[config.mk]
export PLATFORM = ihp-sg13g2
export DESIGN_NAME = escalonador_chamadas
export DESIGN_NICKNAME = d
export VERILOG_FILES = /design/src/rtl/escalonador_chamadas.sv
export SDC_FILE = /design/constraint.sdc
export NUM_CORES = 1
export LEC_CHECK = 0
export BUFFER_PORTS_ARGS = -buffer_cell sg13g2_buf_4
export CAP_MARGIN = 15
export CELL_PAD_IN_SITES_DETAIL_PLACEMENT = 1
export CELL_PAD_IN_SITES_GLOBAL_PLACEMENT = 1
export CORE_MARGIN = 20
export CORE_UTILIZATION = 40
export DETAILED_ROUTE_END_ITERATION = 8
export PLACE_DENSITY_LB_ADDON = 0.1
export SLEW_MARGIN = 20
export SYNTH_ARGS = -nofsm -noshare
export SYNTH_HDL_FRONTEND = slang
export SYNTH_SLANG_ARGS = --single-unit
[constraint.sdc]
create_clock -name clock_in -period 1.3 [get_ports clock_in]
set_clock_uncertainty 0.2 [all_clocks]
set_input_delay 0.13 -clock clock_in [delete_from_list [all_inputs] [get_ports clock_in]]
set_output_delay 0.13 -clock clock_in [all_outputs]
set_load 0.05 [all_outputs]
[src/rtl/escalonador_chamadas.sv]
// -----------------------------------------------------------------------------
// escalonador_chamadas
// Scheduler for a four-floor elevator. It collects hall and cabin calls in a
// pending-request bitmap. It chooses the travel direction, holds the cabin
// while the door cycles, and gives the floor controller the next target floor.
//
// Ports
//   clock_in          single clock, rising-edge active
//   reset_n           synchronous active-low reset
//   andar_atual       floor currently occupied by the cabin (0..3)
//   andar_chamada     hall-call floor selector
//   confirma_chamada  debounced level; rising edge registers a hall call
//   andar_pessoa      cabin-call floor selector
//   confirma_pessoa   debounced level; rising edge registers a cabin call
//   porta_aberta      door fully open
//   andar_proximo     target floor for the floor controller
//   parar_elevador    1 = cabin must hold at andar_atual
//   subindo           1 = travelling up
//   pedidos           pending-request bitmap, bit n = floor n
//   ocioso            1 = idle with no pending requests
// -----------------------------------------------------------------------------
module escalonador_chamadas #(
  parameter int TIMEOUT_PORTA = 15
) (
  input  logic       clock_in,
  input  logic       reset_n,
  input  logic [1:0] andar_atual,
  input  logic [1:0] andar_chamada,
  input  logic       confirma_chamada,
  input  logic [1:0] andar_pessoa,
  input  logic       confirma_pessoa,
  input  logic       porta_aberta,
  output logic [1:0] andar_proximo,
  output logic       parar_elevador,
  output logic       subindo,
  output logic [3:0] pedidos,
  output logic       ocioso
);

  typedef enum logic [2:0] {
    OCIOSO, SUBINDO, DESCENDO, ESPERA_PORTA, PORTA_ABERTA
  } estado_t;

  estado_t    estado, estado_prox;
  logic       chamada_q, pessoa_q;
  logic [3:0] pedidos_prox;
  logic [3:0] contador, contador_prox;
  logic [3:0] bit_aqui;
  logic       aqui, acima, abaixo, expirou;
  logic [1:0] alvo_acima, alvo_abaixo;
  logic [1:0] andar_proximo_d;
  logic       parar_d, subindo_d, ocioso_d;

  // Reselection after the door cycle or a door timeout. The cabin keeps its
  // last direction while there is work that way. It then prefers going down.
  // A request at the current floor only wins when no other floor is pending.
  function automatic estado_t reselecao(input logic ultimo_sobe,
                                        input logic tem_acima,
                                        input logic tem_abaixo,
                                        input logic tem_aqui);
    if (ultimo_sobe && tem_acima) return SUBINDO;
    else if (tem_abaixo)          return DESCENDO;
    else if (tem_acima)           return SUBINDO;
    else if (tem_aqui)            return ESPERA_PORTA;
    else                          return OCIOSO;
  endfunction

  // Request position relative to the cabin, plus the nearest target each way.
  // NOTE: every signal written in an always_comb gets a default first, so no
  // path through the block leaves it unassigned and no latch is inferred.
  always_comb begin
    bit_aqui    = 4'b0001 << andar_atual;
    aqui        = |(pedidos & bit_aqui);
    acima       = |(pedidos & ~((bit_aqui << 1) - 4'd1));
    abaixo      = |(pedidos & (bit_aqui - 4'd1));
    alvo_acima  = andar_atual;
    alvo_abaixo = andar_atual;
    // Descending scan: the last hit is the lowest floor above the cabin.
    for (int i = 3; i >= 0; i--)
      if (pedidos[i] && i > int'(andar_atual)) alvo_acima = 2'(i);
    // Ascending scan: the last hit is the highest floor below the cabin.
    for (int i = 0; i <= 3; i++)
      if (pedidos[i] && i < int'(andar_atual)) alvo_abaixo = 2'(i);
    expirou = (estado == ESPERA_PORTA) && !porta_aberta &&
              (contador >= 4'(TIMEOUT_PORTA - 1));
  end

  // Next-state logic
  always_comb begin
    estado_prox = estado;
    case (estado)
      OCIOSO: begin
        if (aqui)        estado_prox = ESPERA_PORTA;
        else if (acima)  estado_prox = SUBINDO;
        else if (abaixo) estado_prox = DESCENDO;
      end
      SUBINDO, DESCENDO: begin
        if (aqui) estado_prox = ESPERA_PORTA;
      end
      ESPERA_PORTA: begin
        if (porta_aberta) estado_prox = PORTA_ABERTA;
        else if (expirou) estado_prox = reselecao(subindo, acima, abaixo, aqui);
      end
      PORTA_ABERTA: begin
        if (!porta_aberta) estado_prox = reselecao(subindo, acima, abaixo, aqui);
      end
      default: estado_prox = OCIOSO;
    endcase
  end

  // Request bitmap and door-wait counter
  always_comb begin
    pedidos_prox = pedidos;
    if (confirma_chamada && !chamada_q) pedidos_prox[andar_chamada] = 1'b1;
    if (confirma_pessoa  && !pessoa_q)  pedidos_prox[andar_pessoa]  = 1'b1;
    // While the door is open, the current floor is served and stays clear.
    if ((estado == ESPERA_PORTA || estado == PORTA_ABERTA) && porta_aberta)
      pedidos_prox[andar_atual] = 1'b0;

    contador_prox = contador;
    // A timeout that reselects back into ESPERA_PORTA counts as a new entry.
    if (estado_prox == ESPERA_PORTA && (estado != ESPERA_PORTA || expirou))
      contador_prox = 4'd0;
    else if (estado == ESPERA_PORTA && !porta_aberta &&
             contador != 4'(TIMEOUT_PORTA))
      contador_prox = contador + 4'd1;
  end

  // Output decode from the current state; registered below
  always_comb begin
    andar_proximo_d = andar_atual;
    parar_d         = 1'b1;
    subindo_d       = 1'b0;
    case (estado)
      SUBINDO: begin
        andar_proximo_d = alvo_acima;
        parar_d         = 1'b0;
        subindo_d       = 1'b1;
      end
      DESCENDO: begin
        andar_proximo_d = alvo_abaixo;
        parar_d         = 1'b0;
      end
      ESPERA_PORTA, PORTA_ABERTA: subindo_d = subindo;
      default: ;
    endcase
    ocioso_d = (estado == OCIOSO) && (pedidos == 4'b0000);
  end

  // State, request and output registers
  // NOTE: sequential state uses non-blocking assignments only, so every
  // register samples values from before the edge, whatever the statement order.
  always_ff @(posedge clock_in) begin
    if (!reset_n) begin
      estado         <= OCIOSO;
      pedidos        <= 4'b0000;
      contador       <= 4'd0;
      chamada_q      <= 1'b0;
      pessoa_q       <= 1'b0;
      andar_proximo  <= 2'd0;
      parar_elevador <= 1'b1;
      subindo        <= 1'b0;
      ocioso         <= 1'b1;
    end else begin
      estado         <= estado_prox;
      pedidos        <= pedidos_prox;
      contador       <= contador_prox;
      chamada_q      <= confirma_chamada;
      pessoa_q       <= confirma_pessoa;
      andar_proximo  <= andar_proximo_d;
      parar_elevador <= parar_d;
      subindo        <= subindo_d;
      ocioso         <= ocioso_d;
    end
  end

endmodule

[ihp-sg13g2_excerpts/config.mk]
# Some lines of ihp-sg13g2/config.mk
# A value set with ?= is a default, which the design's own settings replace.
export DONT_USE_CELLS += \
sg13g2_lgcp_1 \
sg13g2_sighold \
sg13g2_slgcp_1 \
sg13g2_dfrbp_2
export CORE_MARGIN ?= 17.5
export PLACE_DENSITY ?= 0.65
export MIN_ROUTING_LAYER    ?= Metal2
export MAX_ROUTING_LAYER    ?= Metal5
[ihp-sg13g2_excerpts/tech.lef]
# Some lines of ihp-sg13g2/lef/sg13g2_tech.lef
LAYER Metal1
  TYPE ROUTING ;
  DIRECTION HORIZONTAL ;
  PITCH 0.42 ;
  WIDTH 0.16 ;
END Metal1
LAYER Metal2
  TYPE ROUTING ;
  DIRECTION VERTICAL ;
  PITCH 0.48 ;
  WIDTH 0.20 ;
END Metal2
LAYER Metal3
  TYPE ROUTING ;
  DIRECTION HORIZONTAL ;
  PITCH 0.42 ;
  WIDTH 0.20 ;
END Metal3
LAYER Metal4
  TYPE ROUTING ;
  DIRECTION VERTICAL ;
  PITCH 0.48 ;
  WIDTH 0.20 ;
END Metal4
LAYER Metal5
  TYPE ROUTING ;
  DIRECTION HORIZONTAL ;
  PITCH 0.42 ;
  WIDTH 0.20 ;
END Metal5
# Some lines of ihp-sg13g2/lef/sg13g2_stdcell.lef
SITE CoreSite
  CLASS CORE ;
  SIZE 0.48 BY 3.78 ;
END CoreSite
[ihp-sg13g2_excerpts/setRC.tcl]
# Some lines of ihp-sg13g2/setRC.tcl
# kohm/um and pF/um, for estimates until the routed wires are extracted.
set_layer_rc -layer Metal2 -resistance 2.53519E-03 -capacitance 1.69121E-04
set_layer_rc -layer Metal3 -resistance 1.54329E-03 -capacitance 1.82832E-04
set_layer_rc -layer Metal4 -resistance 6.31424E-04 -capacitance 1.66454E-04
set_layer_rc -layer Metal5 -resistance 6.84051E-04 -capacitance 8.57431E-05
set_wire_rc -signal -resistance 2.07259E-03 -capacitance 1.73072E-04
set_wire_rc -clock -resistance 2.48603E-03 -capacitance 1.44812E-04
[ihp-sg13g2_excerpts/cells.lib]
/* Excerpt of the cell library that the flow read, with its values unchanged. Cells: for some kinds
   of gate, the type with the most instances after synthesis (run 1). Some cells of the worst setup
   path after synthesis (run 1) are included. Some of that path's arcs have their delay table, with
   only the index points near the path's slews and loads. Where several tables fit an arc's edges,
   the slowest sets its delay; tables that set no delay on this path are left out. Other cells,
   attributes and tables are omitted. */
/* ihp-sg13g2/lib/sg13g2_stdcell_typ_1p20V_25C.lib */
library (sg13g2_stdcell_typ_1p20V_25C) {
  delay_model : table_lookup;
  capacitive_load_unit (1,pf);
  leakage_power_unit : "1pW";
  time_unit : "1ns";
  voltage_unit : "1V";
  nom_temperature : 25;
  nom_voltage : 1.2;
  operating_conditions (sg13g2_stdcell_typ_1p20V_25C) {
    process : 1;
    temperature : 25;
    voltage : 1.2;
  }
  lu_table_template (TIMING_DELAY_7x7ds1) {
    variable_1 : input_net_transition;
    variable_2 : total_output_net_capacitance;
  }
  cell (sg13g2_a21o_1) {
    area : 12.7008;
    pin (X) {
      direction : "output";
      function : "((A1*A2)+B1)";
      timing () {
        related_pin : "A2";
        timing_sense : positive_unate;
        timing_type : combinational;
        when : "!B1";
        cell_fall (TIMING_DELAY_7x7ds1) {
          index_1 ("0.0186, 0.0966");
          index_2 ("0.001, 0.0234");
          values ( \
            "0.100553, 0.165033", \
            "0.131804, 0.196942" \
          );
        }
      }
    }
    pin (A1) {
      direction : "input";
      capacitance : 0.00271758;
    }
    pin (A2) {
      direction : "input";
      capacitance : 0.00280734;
    }
    pin (B1) {
      direction : "input";
      capacitance : 0.00263163;
    }
  }
  cell (sg13g2_a221oi_1) {
    area : 14.5152;
    pin (Y) {
      direction : "output";
      function : "!((A1*A2)+(B1*B2)+C1)";
      timing () {
        related_pin : "B2";
        timing_sense : negative_unate;
        timing_type : combinational;
        when : "(A1 * !A2 * B1 * !C1)";
        cell_rise (TIMING_DELAY_7x7ds1) {
          index_1 ("0.0186, 0.0966");
          index_2 ("0.001, 0.0234");
          values ( \
            "0.107336, 0.3069", \
            "0.136267, 0.33759" \
          );
        }
      }
    }
    pin (A1) {
      direction : "input";
      capacitance : 0.00296655;
    }
    pin (A2) {
      direction : "input";
      capacitance : 0.00300247;
    }
    pin (B1) {
      direction : "input";
      capacitance : 0.00292453;
    }
    pin (B2) {
      direction : "input";
      capacitance : 0.00302059;
    }
    pin (C1) {
      direction : "input";
      capacitance : 0.0028559;
    }
  }
  cell (sg13g2_buf_2) {
    area : 9.072;
    pin (X) {
      direction : "output";
      function : "A";
      timing () {
        related_pin : "A";
        timing_sense : positive_unate;
        timing_type : combinational;
        cell_rise (TIMING_DELAY_7x7ds1) {
          index_1 ("0.174, 0.3294");
          index_2 ("0.001, 0.0468, 0.078");
          values ( \
            "0.117733, 0.190429, 0.234213", \
            "0.152792, 0.229717, 0.272788" \
          );
        }
      }
    }
    pin (A) {
      direction : "input";
      capacitance : 0.00261926;
    }
  }
  cell (sg13g2_dfrbpq_1) {
    area : 48.9888;
    cell_leakage_power : 510.516;
    pin (Q) {
      direction : "output";
      function : "IQ";
      timing () {
        related_pin : "CLK";
        timing_sense : non_unate;
        timing_type : rising_edge;
        cell_rise (TIMING_DELAY_7x7ds1) {
          index_1 ("0.0186, 0.0966");
          index_2 ("0.039, 0.0648");
          values ( \
            "0.264872, 0.336742", \
            "0.303134, 0.374646" \
          );
        }
      }
    }
    pin (CLK) {
      direction : "input";
      capacitance : 0.00276968;
    }
    pin (D) {
      direction : "input";
      capacitance : 0.00141962;
    }
    pin (RESET_B) {
      direction : "input";
      capacitance : 0.00508666;
    }
    ff (IQ,IQN) {
      clear : "RESET_B'";
      clocked_on : "CLK";
      next_state : "D";
    }
  }
  cell (sg13g2_nand2_1) {
    area : 7.2576;
    cell_leakage_power : 81.2456;
    pin (Y) {
      direction : "output";
      function : "!(A*B)";
    }
    pin (A) {
      direction : "input";
      capacitance : 0.00288593;
    }
    pin (B) {
      direction : "input";
      capacitance : 0.00297812;
    }
  }
  cell (sg13g2_nand3_1) {
    area : 9.072;
    pin (Y) {
      direction : "output";
      function : "!(A*B*C)";
      timing () {
        related_pin : "A";
        timing_sense : negative_unate;
        timing_type : combinational;
        cell_fall (TIMING_DELAY_7x7ds1) {
          index_1 ("0.0966, 0.174");
          index_2 ("0.001, 0.0234");
          values ( \
            "0.0694206, 0.217081", \
            "0.0856332, 0.252329" \
          );
        }
      }
    }
    pin (A) {
      direction : "input";
      capacitance : 0.00287977;
    }
    pin (B) {
      direction : "input";
      capacitance : 0.00300949;
    }
    pin (C) {
      direction : "input";
      capacitance : 0.00297917;
    }
  }
  cell (sg13g2_nor2_1) {
    area : 7.2576;
    cell_leakage_power : 82.9235;
    pin (Y) {
      direction : "output";
      function : "!(A+B)";
    }
    pin (A) {
      direction : "input";
      capacitance : 0.00304068;
    }
    pin (B) {
      direction : "input";
      capacitance : 0.00291906;
    }
  }
  cell (sg13g2_nor3_1) {
    area : 9.072;
    pin (Y) {
      direction : "output";
      function : "!(A+B+C)";
      timing () {
        related_pin : "A";
        timing_sense : negative_unate;
        timing_type : combinational;
        cell_fall (TIMING_DELAY_7x7ds1) {
          index_1 ("0.174, 0.3294");
          index_2 ("0.001, 0.0234");
          values ( \
            "0.0774816, 0.161785", \
            "0.102843, 0.216692" \
          );
        }
      }
    }
    pin (A) {
      direction : "input";
      capacitance : 0.00301098;
    }
    pin (B) {
      direction : "input";
      capacitance : 0.00302226;
    }
    pin (C) {
      direction : "input";
      capacitance : 0.00289876;
    }
  }
  cell (sg13g2_o21ai_1) {
    area : 9.072;
    cell_leakage_power : 126.64;
    pin (Y) {
      direction : "output";
      function : "!((A1+A2)*B1)";
      timing () {
        related_pin : "A2";
        timing_sense : negative_unate;
        timing_type : combinational;
        cell_rise (TIMING_DELAY_7x7ds1) {
          index_1 ("0.0186, 0.0966, 0.174");
          index_2 ("0.001, 0.0234, 0.039");
          values ( \
            "0.0584838, 0.216364, 0.323736", \
            "0.0878974, 0.251992, 0.359716", \
            "0.108542, 0.286795, 0.394957" \
          );
        }
      }
    }
    pin (A1) {
      direction : "input";
      capacitance : 0.00337155;
    }
    pin (A2) {
      direction : "input";
      capacitance : 0.0033406;
    }
    pin (B1) {
      direction : "input";
      capacitance : 0.00320963;
    }
  }
}
======== After elaboration in Yosys (flattened, before gate mapping) ========
Index checks and enable logic that the tools add are counted.
word-level totals
  register bits ........................... 18
  bits of input ports ..................... 11
  output and inout port bits .............. 9
operators by class
  add/sub/neg operators ................... 3
  order comparisons ....................... 13
  eq/ne operators ......................... 7
  shift-type cells ........................ 1
  multiplexer cells ....................... 30
  bitwise gates (word level) .............. 9
  reductions and logical operators ........ 31
operators with widths
  operator               number
  $mux W3                8
  $logic_and A1 B1 Y1    18
  $mux W2                9
  $and A4 B4 Y4          4
  $mux W4                3
  $pmux W3 S4            1
  $reduce_or A4 Y1       3
  $eq A3 B2 Y1 const B   3
  $lt A2 B3 Y1 const B   3
  $not A4 Y4             2
  $or A4 B4 Y4           2
  $sub A4 B1 Y4 const B  2
  $demux W1 S2           3
  $ge A2 B1 Y1 const B   3
  $reduce_or A2 Y1       3
  $add A4 B1 Y4 const B  1
  $ge A4 B4 Y1 const B   1
  $gt A2 B2 Y1 const A   2
  $logic_not A4 Y1       1
  $lt A1 B2 Y1 const A   2
  $mux W1                4
  $ne A4 B4 Y1 const B   1
  $pmux W2 S2            1
  $shl A1 B2 Y4 const A  1
  10 further kinds       13

======== Depth between registers and ports, before layout ========
Gate-level depths: netlist (run 1).
  depth after elaboration ................. 14
  gate-level depth with buffers ........... 8

======== Least setup slack after synthesis (run 1) ========
Ideal clock, no wire load.
  path type ............................... reg-to-reg
  from .................................... register pedidos[2]
  to ...................................... register contador[1]
  data arrival time ....................... 1.221 ns
  data required time ...................... 0.969 ns
  path slack .............................. -0.252 ns
  cell stages (with the launch flop) ...... 8
  clock period less this slack ............ 1.552 ns
  path through ............................ dfrbpq_1 > buf_2 > a21oi_1 > o21ai_1 > nand3_1 > a21o_1 > a221oi_1 > nor3_1
on the way
  longest elaborated chain between the ends .. 12
  elaborated cells on any way between the ends .. 22
ends and longest elaborated chain
  what                                   line  RTL
  from (decl)                            36    output logic [3:0] pedidos,
  from (signal assigned)                 166   pedidos <= pedidos_prox;
  $and A4 B4 Y4                          73    aqui = |(pedidos & bit_aqui);
  $reduce_or A4 Y1                       73
  $mux W2                                64    else if (tem_aqui) return ESPERA_PORTA;
  $mux W2                                63    else if (tem_acima) return SUBINDO;
  $mux W2                                62    else if (tem_abaixo) return DESCENDO;
  $mux W3                                61    if (ultimo_sobe && tem_acima) return SUBINDO;
  $mux W3                                102   else if (expirou) estado_prox = reselecao(subindo, acima, abaixo, aqui);
  $mux W3                                101   if (porta_aberta) estado_prox = PORTA_ABERTA;
  $pmux W3 S4 (*)                        91    case (estado)
  $eq A3 B2 Y1 (*)                       122   if (estado_prox == ESPERA_PORTA && (estado != ESPERA_PORTA || expirou))
  $logic_and A1 B1 Y1 (*)                122
  $reduce_or A2 Y1 (no source line) (*)  n/a
  to (signal assigned)                   167   contador <= contador_prox;
  to (decl)                              47    logic [3:0] contador, contador_prox;
Mark *: on every way between the ends. The rest lies on a longest branch, timed or not.
A chain may end at the register's enable or synchronous reset.

======== Worst setup path after layout (run 1) ========
Same ends and word-level chain as after synthesis.

======== Cells and area after synthesis (run 1), for the excerpt's cell types ========
cells by type
  cell type                      number  total area (µm²)
  nor2_1                         19      137.9
  dfrbpq_1                       18      881.8
  o21ai_1                        18      163.3
  nand2_1                        11      79.8
  nor3_1                         10      90.7
  a21o_1                         8       101.6
  nand3_1                        7       63.5
  a221oi_1                       6       87.1
  buf_2                          2       18.1
  types not in the excerpt (17)  64      694.7
  all cells                      163     2318.6

======== Slew, load and delay along the worst setup path after synthesis (run 1) ========
Ideal clock, no wire load.
launch
  path type ............................... reg-to-reg
  clock arrival at the launching flip-flop .. 0.0000 ns
arcs
  cell type  timing arc  edge in and out  input transition (ns)  load capacitance (pF)  cell delay (ns)  output arrival (ns)
  dfrbpq_1   CLK -> Q    rise -> rise     0.0000                 0.0603                 0.3152           0.3152
  buf_2      A -> X      rise -> rise     0.2511                 0.0309                 0.1839           0.4991
  a21oi_1    A2 -> Y     rise -> fall     0.0787                 0.0061                 0.0889           0.5880
  o21ai_1    A2 -> Y     fall -> rise     0.0883                 0.0058                 0.1199           0.7079
  nand3_1    A -> Y      rise -> fall     0.1020                 0.0028                 0.0823           0.7902
  a21o_1     A2 -> X     fall -> fall     0.0623                 0.0060                 0.1325           0.9227
  a221oi_1   B2 -> Y     fall -> rise     0.0365                 0.0120                 0.2121           1.1348
  nor3_1     A -> Y      rise -> fall     0.2172                 0.0014                 0.0863           1.2211
end of the path
  data arrival time ....................... 1.2211 ns
  data required time ...................... 0.9692 ns
  path slack .............................. -0.2519 ns

==> results of run 1 <==
## cell usage after synthesis, drive strengths merged, types with 4 or more instances
library cell / n
a21o: 8
a21oi: 9
a221oi: 6
a22oi: 6
and2: 4
buf: 8
dfrbpq: 18
inv: 10
nand2: 11
nand2b: 5
nand3: 7
nor2: 19
nor2b: 10
nor3: 11
o21ai: 18
## state kept, by name (all words and copies together) (netlist names)
signal and count:
estado 3, andar_proximo 2, contador 4, subindo 1, pedidos 4, chamada_q 1
parar_elevador 1, pessoa_q 1, ocioso 1
## worst max-delay path, stage by stage (launching register included)
cell	delay, ns
dfrbpq_2	0.22
buf_1	0.09
or2_1	0.12
a21oi_1	0.14
a22oi_1	0.09
a22oi_1	0.13
a221oi_1	0.11
buf_2	0.12
nor3_2	0.09
## metrics by stage
step / instances / utilization / area [µm²]
4_1_cts: 264 / 0.5969 / 3251
6_report: 269 / 0.6089 / 3317
2_1_floorplan: 180 / - / 2477
5_1_grt: 269 / 0.6089 / 3317
3_3_place_gp: 242 / 0.5443 / 2965
3_5_place_dp: 242 / 0.5443 / 2965
## kinds of logic after synthesis
| family | count (synthesis) | synth area share |
|---|---|---|
| AOI/OAI and AO/OA | 47 | 0.2151 |
| buffers and inverters | 18 | 0.08843 |
| DFF | 18 | 0.3803 |
| muxes | 1 | 0.01643 |
| other | 1 | 0.003130 |
| and+or+nand+nor | 78 | 0.2966 |
## area by class of cell
cell class                 instances  area, µm²
fill                             416       2130
timing repair buffer              89      863.7
sequential                        18      894.5
inverter                          10      54.43
multi-input combinational        126       1283
tie                               18      130.6
clock buffer                       6      79.83
clock inverter                     2      10.89
## per-layer routing
layer | vias up | routed length, µm | GRT usage
Metal1 | 786 | - | -
Metal2 | 702 | 3494 | 0.1744
Metal3 | 40 | 2428 | 0.08828
Metal4 | 0 | 214 | 0.001401
Metal5 | - | 0 | 0
## final timing paths
check | slack [ns] | from | end
min | 0.04 | andar_pessoa[1] | pedidos[3]
min reg2reg | 0.17 | subindo | subindo
max reg2reg | -0.13 | pedidos[2] | contador[1]
max | -0.13 | pedidos[2] | contador[1]
## what timing repair did
item	in CTS	in global routing
setup endpoints to repair	4	10
hold endpoints to repair	5	0
resized for setup	7	6
pin swaps	9	9
hold buffers	6	0
setup buffers	9	5
## power by group through the flow
stage	combinational [W]	clock, W	sequential [W]
after floorplan	0.000252	0	0.000908
after global placement	0.000444	0	0.000862
after detailed placement	0.000458	0	0.000865
after CTS	0.000495	0.000301	0.000861
after global routing	0.000560	0.000325	0.000866
final	0.000517	0.000292	0.000862
==> impl_metrics.yaml, run 1 <==
clock_network:
  clk_pin_slew_worst_paths_ns: 0.04
  cts_root_buf: "buf_4"
  clock_sinks: 18
  insertion_delay_ns: 0.19
  max-clock-path-buffers: 2
  h-tree-depth: 2
  numCtsBuffers: 5
  cts_tree: "built"
placement:
  place_congestion: 0.5162
  dp_hpwl_um: 4592
  port-buffer-count: 19
  dp_slack_ns: -0.1711
floorplan:
  start_util: 0.4257
  nWellTaps: 0
  ios: 20
  die_area_um2: 13490
  die_width_um: 116.1
  core_um2: 5447
  fp.dieH_um: 116.1
  num_rows: 19
sta:
  fmax_mhz: 699.2
  fin_hold_ws_ns: 0.03606
  min_period_over_period: 1.100
  worst_slew_pin_slew_ns: 0.1726
  slew-limit-headroom: 0.9312
  finalSetupViolations: 4
  hold_viol: 0
  grt_setup_unrepaired: "yes"
  fin_crit_ns: 1.430
  maxSlewViolCount: 0
  tns_ns: -0.4652
  fanout_violations: 0
  fin_ws_ns: -0.1303
power:
  ir_drop_mv: 3.822
  clock_power_share: 0.175
  power_switching_w: 0.0004638
  p_total_w: 0.001671
  power.density_nw_per_um2: 503.7
  sw_frac_of_total: 0.2776
  p_int_w: 0.001207
  combPwrFrac: 0.309
  p_seq_frac: 0.516
  p_leak_nw: 119.0
worst_hold_path:
  worstHoldPathType: "in -> reg"
  hold_depth: 4
logic_synthesis:
  syn-cell-area_um2: 2319
  yosysTopAreaCellShare: 0.3803
  synthTopCellsByArea: "dfrbpq_1 38%, o21ai_1 7.0%, nor2_1 5.9%, buf_8 5.1%, a21o_1 4.4%"
  synth_area_per_cell_um2: 14.23
  ys.flop_type: "dfrbpq_1"
  synth_cells: 163
  synth_cell_types: 26
  ys_ff_latch: 18
  yosysSeqAreaShare: 0.3803
  yosysWarnings: 1
  synth_area_leader_cell: "dfrbpq_1"
critical_path:
  worstRegToRegCells: 8
  worstPathRequired_ns: 1.16
  arrival_ns: 1.29
  cp-end-kind: "flop"
  path_class: "reg -> reg"
  worst-path-max-fanout: 7
  startpoint_type: "flop"
routing:
  firstDrtPassIters: 4
  drt_iter0_drc: 88
  num_vias: 1528
  ant_nets: 0
  routedWlPerCell_um: 22.81
  wirelength_um: 6137
  drcViolationCount: 0
  viasPerCell: 5.680
layout:
  area_growth_pct: 43.04
  layout_common_cells: "59 x buf_1, 24 x buf_4, 18 x nor2_1, 18 x o21ai_1, 18 x tiehi"
  n_antenna_cell: 0
  layout_commonest_cell: "buf_1"
  drive_above_1_share: 0.1784
  fin_nets: 279
global_route:
  grt_max_degree: 9
  grt_overflow: 0
  grt_pass1_wl_um: 9684
  track_usage: 0.06316
  antenna_found_initial: 0
  grt_pass1_vias: 1542
flow_run:
  maxCapViolCount: 0
run_status:
  violations: "negative setup slack"
  status: "finished, violations left"
Note: power is estimated with default switching activity, not from simulation.
==> run 2: changes to the inputs <==
- RECOVER_POWER: not set -> 25
- REMOVE_ABC_BUFFERS: not set -> 1
==> impl_metrics.yaml, run 2 (synthesis gave the netlist of run 1 again) <==
critical_path:
  worst-path-max-fanout: 8
  startpoint_type: "flop"
  critPathLaunch: "pedidos[0]"
  path_class: "reg -> reg"
  cp-end-kind: "flop"
  timing.rr.start: "pedidos[0]"
  worstPathRequired_ns: 1.16
  arrival_ns: 1.33
routing:
  routedWlPerCell_um: 23.64
  drt_iter0_drc: 110
  viasPerCell: 5.744
  drcViolationCount: 0
  firstDrtPassIters: 4
  wirelength_um: 6453
  num_vias: 1568
  ant_nets: 0
clock_network:
  numCtsBuffers: 5
  clk_pin_slew_worst_paths_ns: 0.04
  insertion_delay_ns: 0.19
  max-clock-path-buffers: 2
  cts_tree: "built"
  h-tree-depth: 2
  cts_root_buf: "buf_4"
  clock_sinks: 18
sta:
  worst_slew_pin_slew_ns: 0.2208
  slew-limit-headroom: 0.9119
  fanout_violations: 0
  fin_ws_ns: -0.1647
  hold_viol: 0
  maxSlewViolCount: 0
  fmax_mhz: 682.7
  min_period_over_period: 1.127
  finalSetupViolations: 8
  grt_setup_unrepaired: "yes"
  fin_crit_ns: 1.465
layout:
  drive_above_1_share: 0.1648
  layout_common_cells: "65 x buf_1, 20 x buf_4, 18 x o21ai_1, 18 x tiehi, 16 x nor2_1"
  area_growth_pct: 43.98
  stdcell_count: 273
  fin_nets: 284
  n_antenna_cell: 0
  n_fill_cell: 414
  largestRegisters: "contador (4), pedidos (4), estado (3)"
  final_util: 0.6129
  layout_commonest_cell: "buf_1"
floorplan:
  die_width_um: 116.1
  num_rows: 19
  nWellTaps: 0
  die_area_um2: 13490
  start_util: 0.4257
  ios: 20
  fp.dieH_um: 116.1
  core_um2: 5447
global_route:
  track_usage: 0.06316
  grt_overflow: 0
  antenna_found_initial: 0
  grt_pass1_wl_um: 9741
  grt_max_degree: 9
  grt_pass1_vias: 1572
worst_hold_path:
  worstHoldPathType: "in -> reg"
  min_from: "andar_pessoa[1]"
placement:
  port-buffer-count: 19
  place_congestion: 0.5399
  dp_hpwl_um: 4585
  placed_cells: 250
flow_run:
  maxCapViolCount: 0
power:
  ir_drop_mv: 5.805
  p_leak_nw: 116.6
  p_total_w: 0.001653
  power.density_nw_per_um2: 495.0
run_status:
  status: "finished, violations left"
  violations: "negative setup slack"
-- run 2: repair_timing --
| item | 4_1_cts | 5_1_grt |
|---|---|---|
| setup buffers | 1 | 12 |
| hold buffers | 5 | 0 |
| endpoints found under the hold margin | 4 | 0 |
| resized for setup | 10 | 10 |
| pin swaps | 7 | 12 |
| endpoints found under the setup margin | 4 | 8 |
-- run 2: worst max-delay path: stages, from the launching register on --
cell	delay (ns)
dfrbpq_2	0.24
buf_1	0.11
o21ai_1	0.06
o21ai_1	0.09
nand4_1	0.18
a22oi_1	0.15
a221oi_1	0.11
buf_2	0.12
nor3_2	0.08
-- run 2: cell type report --
cell class	instances	area, µm²	share of cell area
sequential	18	892.7	0.2674
tie	18	130.6	0.03913
multi-input combinational	126	1285	0.3848
clock buffer	5	72.58	0.02174
inverter	10	54.43	0.01630
clock inverter	2	10.89	0.003261
timing repair buffer	94	892.7	0.2674
-- run 2: worst paths after layout --
path                                     to  depth (start not counted)  slack, ns
worst min register to register      subindo                          2       0.14
worst max register to register  contador[1]                          8      -0.16
worst max-delay path            contador[1]                          8      -0.16
worst min-delay path             pedidos[3]                          4       0.02
-- run 2: per-stage QoR --
stage	hold WS [ns]	setup slack (ns)	TNS, ns	area [µm²]
after global placement	0.08515	-0.1088	-0.4238	3019
final	0.02350	-0.1647	-0.7450	3339
after floorplan	-0.005732	-0.2169	-0.8081	2292
after detailed placement	0.08934	-0.1442	-0.5111	3019
after global routing	0.01547	-0.2373	-1.439	3339
after CTS	0.01764	-0.08901	-0.3320	3235
-- run 2: layer usage --
layer   track usage  up-vias  routed length (µm)
Metal5            0        -                   0
Metal4            0        0                 362
Metal3      0.08854       62                2516
Metal2       0.1755      718                3574
Metal1            -      788                   -
-- run 2: power by group --
part | switching, W | total (W) | internal [W]
Clock | 0.000135 | 0.000281 | 0.000146
Sequential | 0.0000358 | 0.000859 | 0.000823
Combinational | 0.000287 | 0.000513 | 0.000226
==> run 3: changes to the inputs <==
- RECOVER_POWER: 25 -> not set
==> impl_metrics.yaml, run 3 (synthesis gave the netlist of run 1 again) <==
sta:
  fin_crit_ns: 1.474
  slew-limit-headroom: 0.9192
  maxSlewViolCount: 0
  finalSetupViolations: 7
  hold_viol: 0
  worst_slew_pin_slew_ns: 0.2025
  fin_ws_ns: -0.1741
  grt_setup_unrepaired: "yes"
  tns_ns: -0.7199
  fmax_mhz: 678.4
  min_period_over_period: 1.134
  fanout_violations: 0
critical_path:
  rrSetupSlack_ns: -0.17
  crit_chain: "buf_1, o21ai_1, o21ai_1, nand4_1, a22oi_1, a221oi_1, buf_2, nor3_2"
  worst-path-max-fanout: 8
  worstPathRequired_ns: 1.16
  startpoint_type: "flop"
  path_class: "reg -> reg"
  arrival_ns: 1.33
  cp_slowest_stage_delay_ns: 0.24
  crit_path_top_delay_cell: "dfrbpq_2"
  path_common_cell: "o21ai_1"
  cp-end-kind: "flop"
floorplan:
  ios: 20
  fp.dieH_um: 116.1
  core_um2: 5447
  nWellTaps: 0
  start_util: 0.4257
  die_area_um2: 13490
  die_width_um: 116.1
  num_rows: 19
power:
  p_leak_nw: 116.2
  ir_drop_mv: 5.809
  power.density_nw_per_um2: 496.1
placement:
  port-buffer-count: 19
  dp_hpwl_um: 4585
  place_congestion: 0.5399
  placed_area_um2: 3019
layout:
  finalInstanceArea_um2: 3353
  layout_commonest_cell: "buf_1"
  drive_above_1_share: 0.1795
  fin_nets: 284
  largestRegisters: "contador (4), pedidos (4), estado (3)"
  n_antenna_cell: 0
  area_growth_pct: 44.60
  layout_common_cells: "63 x buf_1, 24 x buf_4, 18 x o21ai_1, 18 x tiehi, 16 x nor2_1"
clock_network:
  h-tree-depth: 2
  insertion_delay_ns: 0.19
  clock_sinks: 18
  clk_pin_slew_worst_paths_ns: 0.04
  cts_tree: "built"
  cts_root_buf: "buf_4"
  numCtsBuffers: 5
  max-clock-path-buffers: 2
routing:
  ant_nets: 0
  viasPerCell: 5.733
  wl_metal2_um: 3547
  wl_metal4_um: 380
  wirelength_um: 6445
  firstDrtPassIters: 4
  drcViolationCount: 0
  routedWlPerCell_um: 23.61
  drt_iter0_drc: 105
  wl_metal3_um: 2518
  num_vias: 1565
global_route:
  track_usage: 0.06316
  grt_overflow: 0
  antenna_found_initial: 0
  grt_max_degree: 9
  grt_pass1_vias: 1572
  grt_pass1_wl_um: 9741
flow_run:
  maxCapViolCount: 0
run_status:
  status: "finished, violations left"
  violations: "negative setup slack"
worst_hold_path:
  worstHoldPathType: "in -> reg"
run 3: cell types whose count changed in the layout (fill, tap and decap cells not counted):
cell / previous run / this run
dlygate4sd2_1: 2 / 0
buf_1: 65 / 63
buf_4: 20 / 24
run 3: power breakdown:
group / internal, W / switching, W / total (W)
sequential: 0.000823 / 0.0000364 / 0.000859
clock: 0.000146 / 0.000137 / 0.000284
combinational: 0.000235 / 0.000286 / 0.000521
total: 0.00120 / 0.000460 / 0.00166
run 3: layout make-up:
| class | count | area (µm²) |
|---|---|---|
| tie | 18 | 130.6 |
| clock inverter | 2 | 10.89 |
| inverter | 10 | 54.43 |
| multi-input combinational | 126 | 1285 |
| timing repair buffer | 94 | 907.2 |
| clock buffer | 5 | 72.58 |
| fill | 414 | 2094 |
| sequential | 18 | 892.7 |
run 3: what timing repair did:
action	4_1_cts	5_1_grt
setup buffers	1	12
endpoints found under the setup margin	4	8
resized for setup	10	10
hold buffers	5	0
endpoints found under the hold margin	4	0
pin swaps	7	12
run 3: critical path: cells and delay by family, from the launching register on:
family	cells	cell delay [ns]
DFF	1	0.24
AOI/OAI and AO/OA	4	0.42
buffers and inverters	2	0.23
and+or+nand+nor	2	0.26
run 3: metrics by stage:
step / total power [W] / hold slack, ns / cells / utilization / worst slack (ns)
finish: 0.001664 / 0.02335 / 273 / 0.6156 / -0.1741
global route: 0.001744 / 0.01547 / 273 / 0.6156 / -0.2373
CTS: 0.001644 / 0.01764 / 263 / 0.5939 / -0.08901
detailed placement: 0.001325 / 0.08934 / 250 / 0.5543 / -0.1442
global placement: 0.001311 / 0.08515 / 250 / 0.5543 / -0.1088
floorplan: 0.001101 / -0.005732 / 172 / - / -0.2169
run 3: path summary, 6_finish.rpt:
| check | cells past startpoint | to | startpoint |
|---|---|---|---|
| hold / removal | 4 | pedidos[3] | andar_pessoa[1] |
| setup / recovery | 8 | contador[1] | pedidos[0] |
| hold reg to reg | 2 | subindo | subindo |
| setup reg to reg | 8 | contador[1] | pedidos[0] |
run 3: layer usage:
layer,GRT usage,vias up,part of all wire
Metal1,-,788,-
Metal2,0.1755,716,0.55
Metal3,0.08854,61,0.39
Metal4,0,0,0.059
Metal5,0,-,0
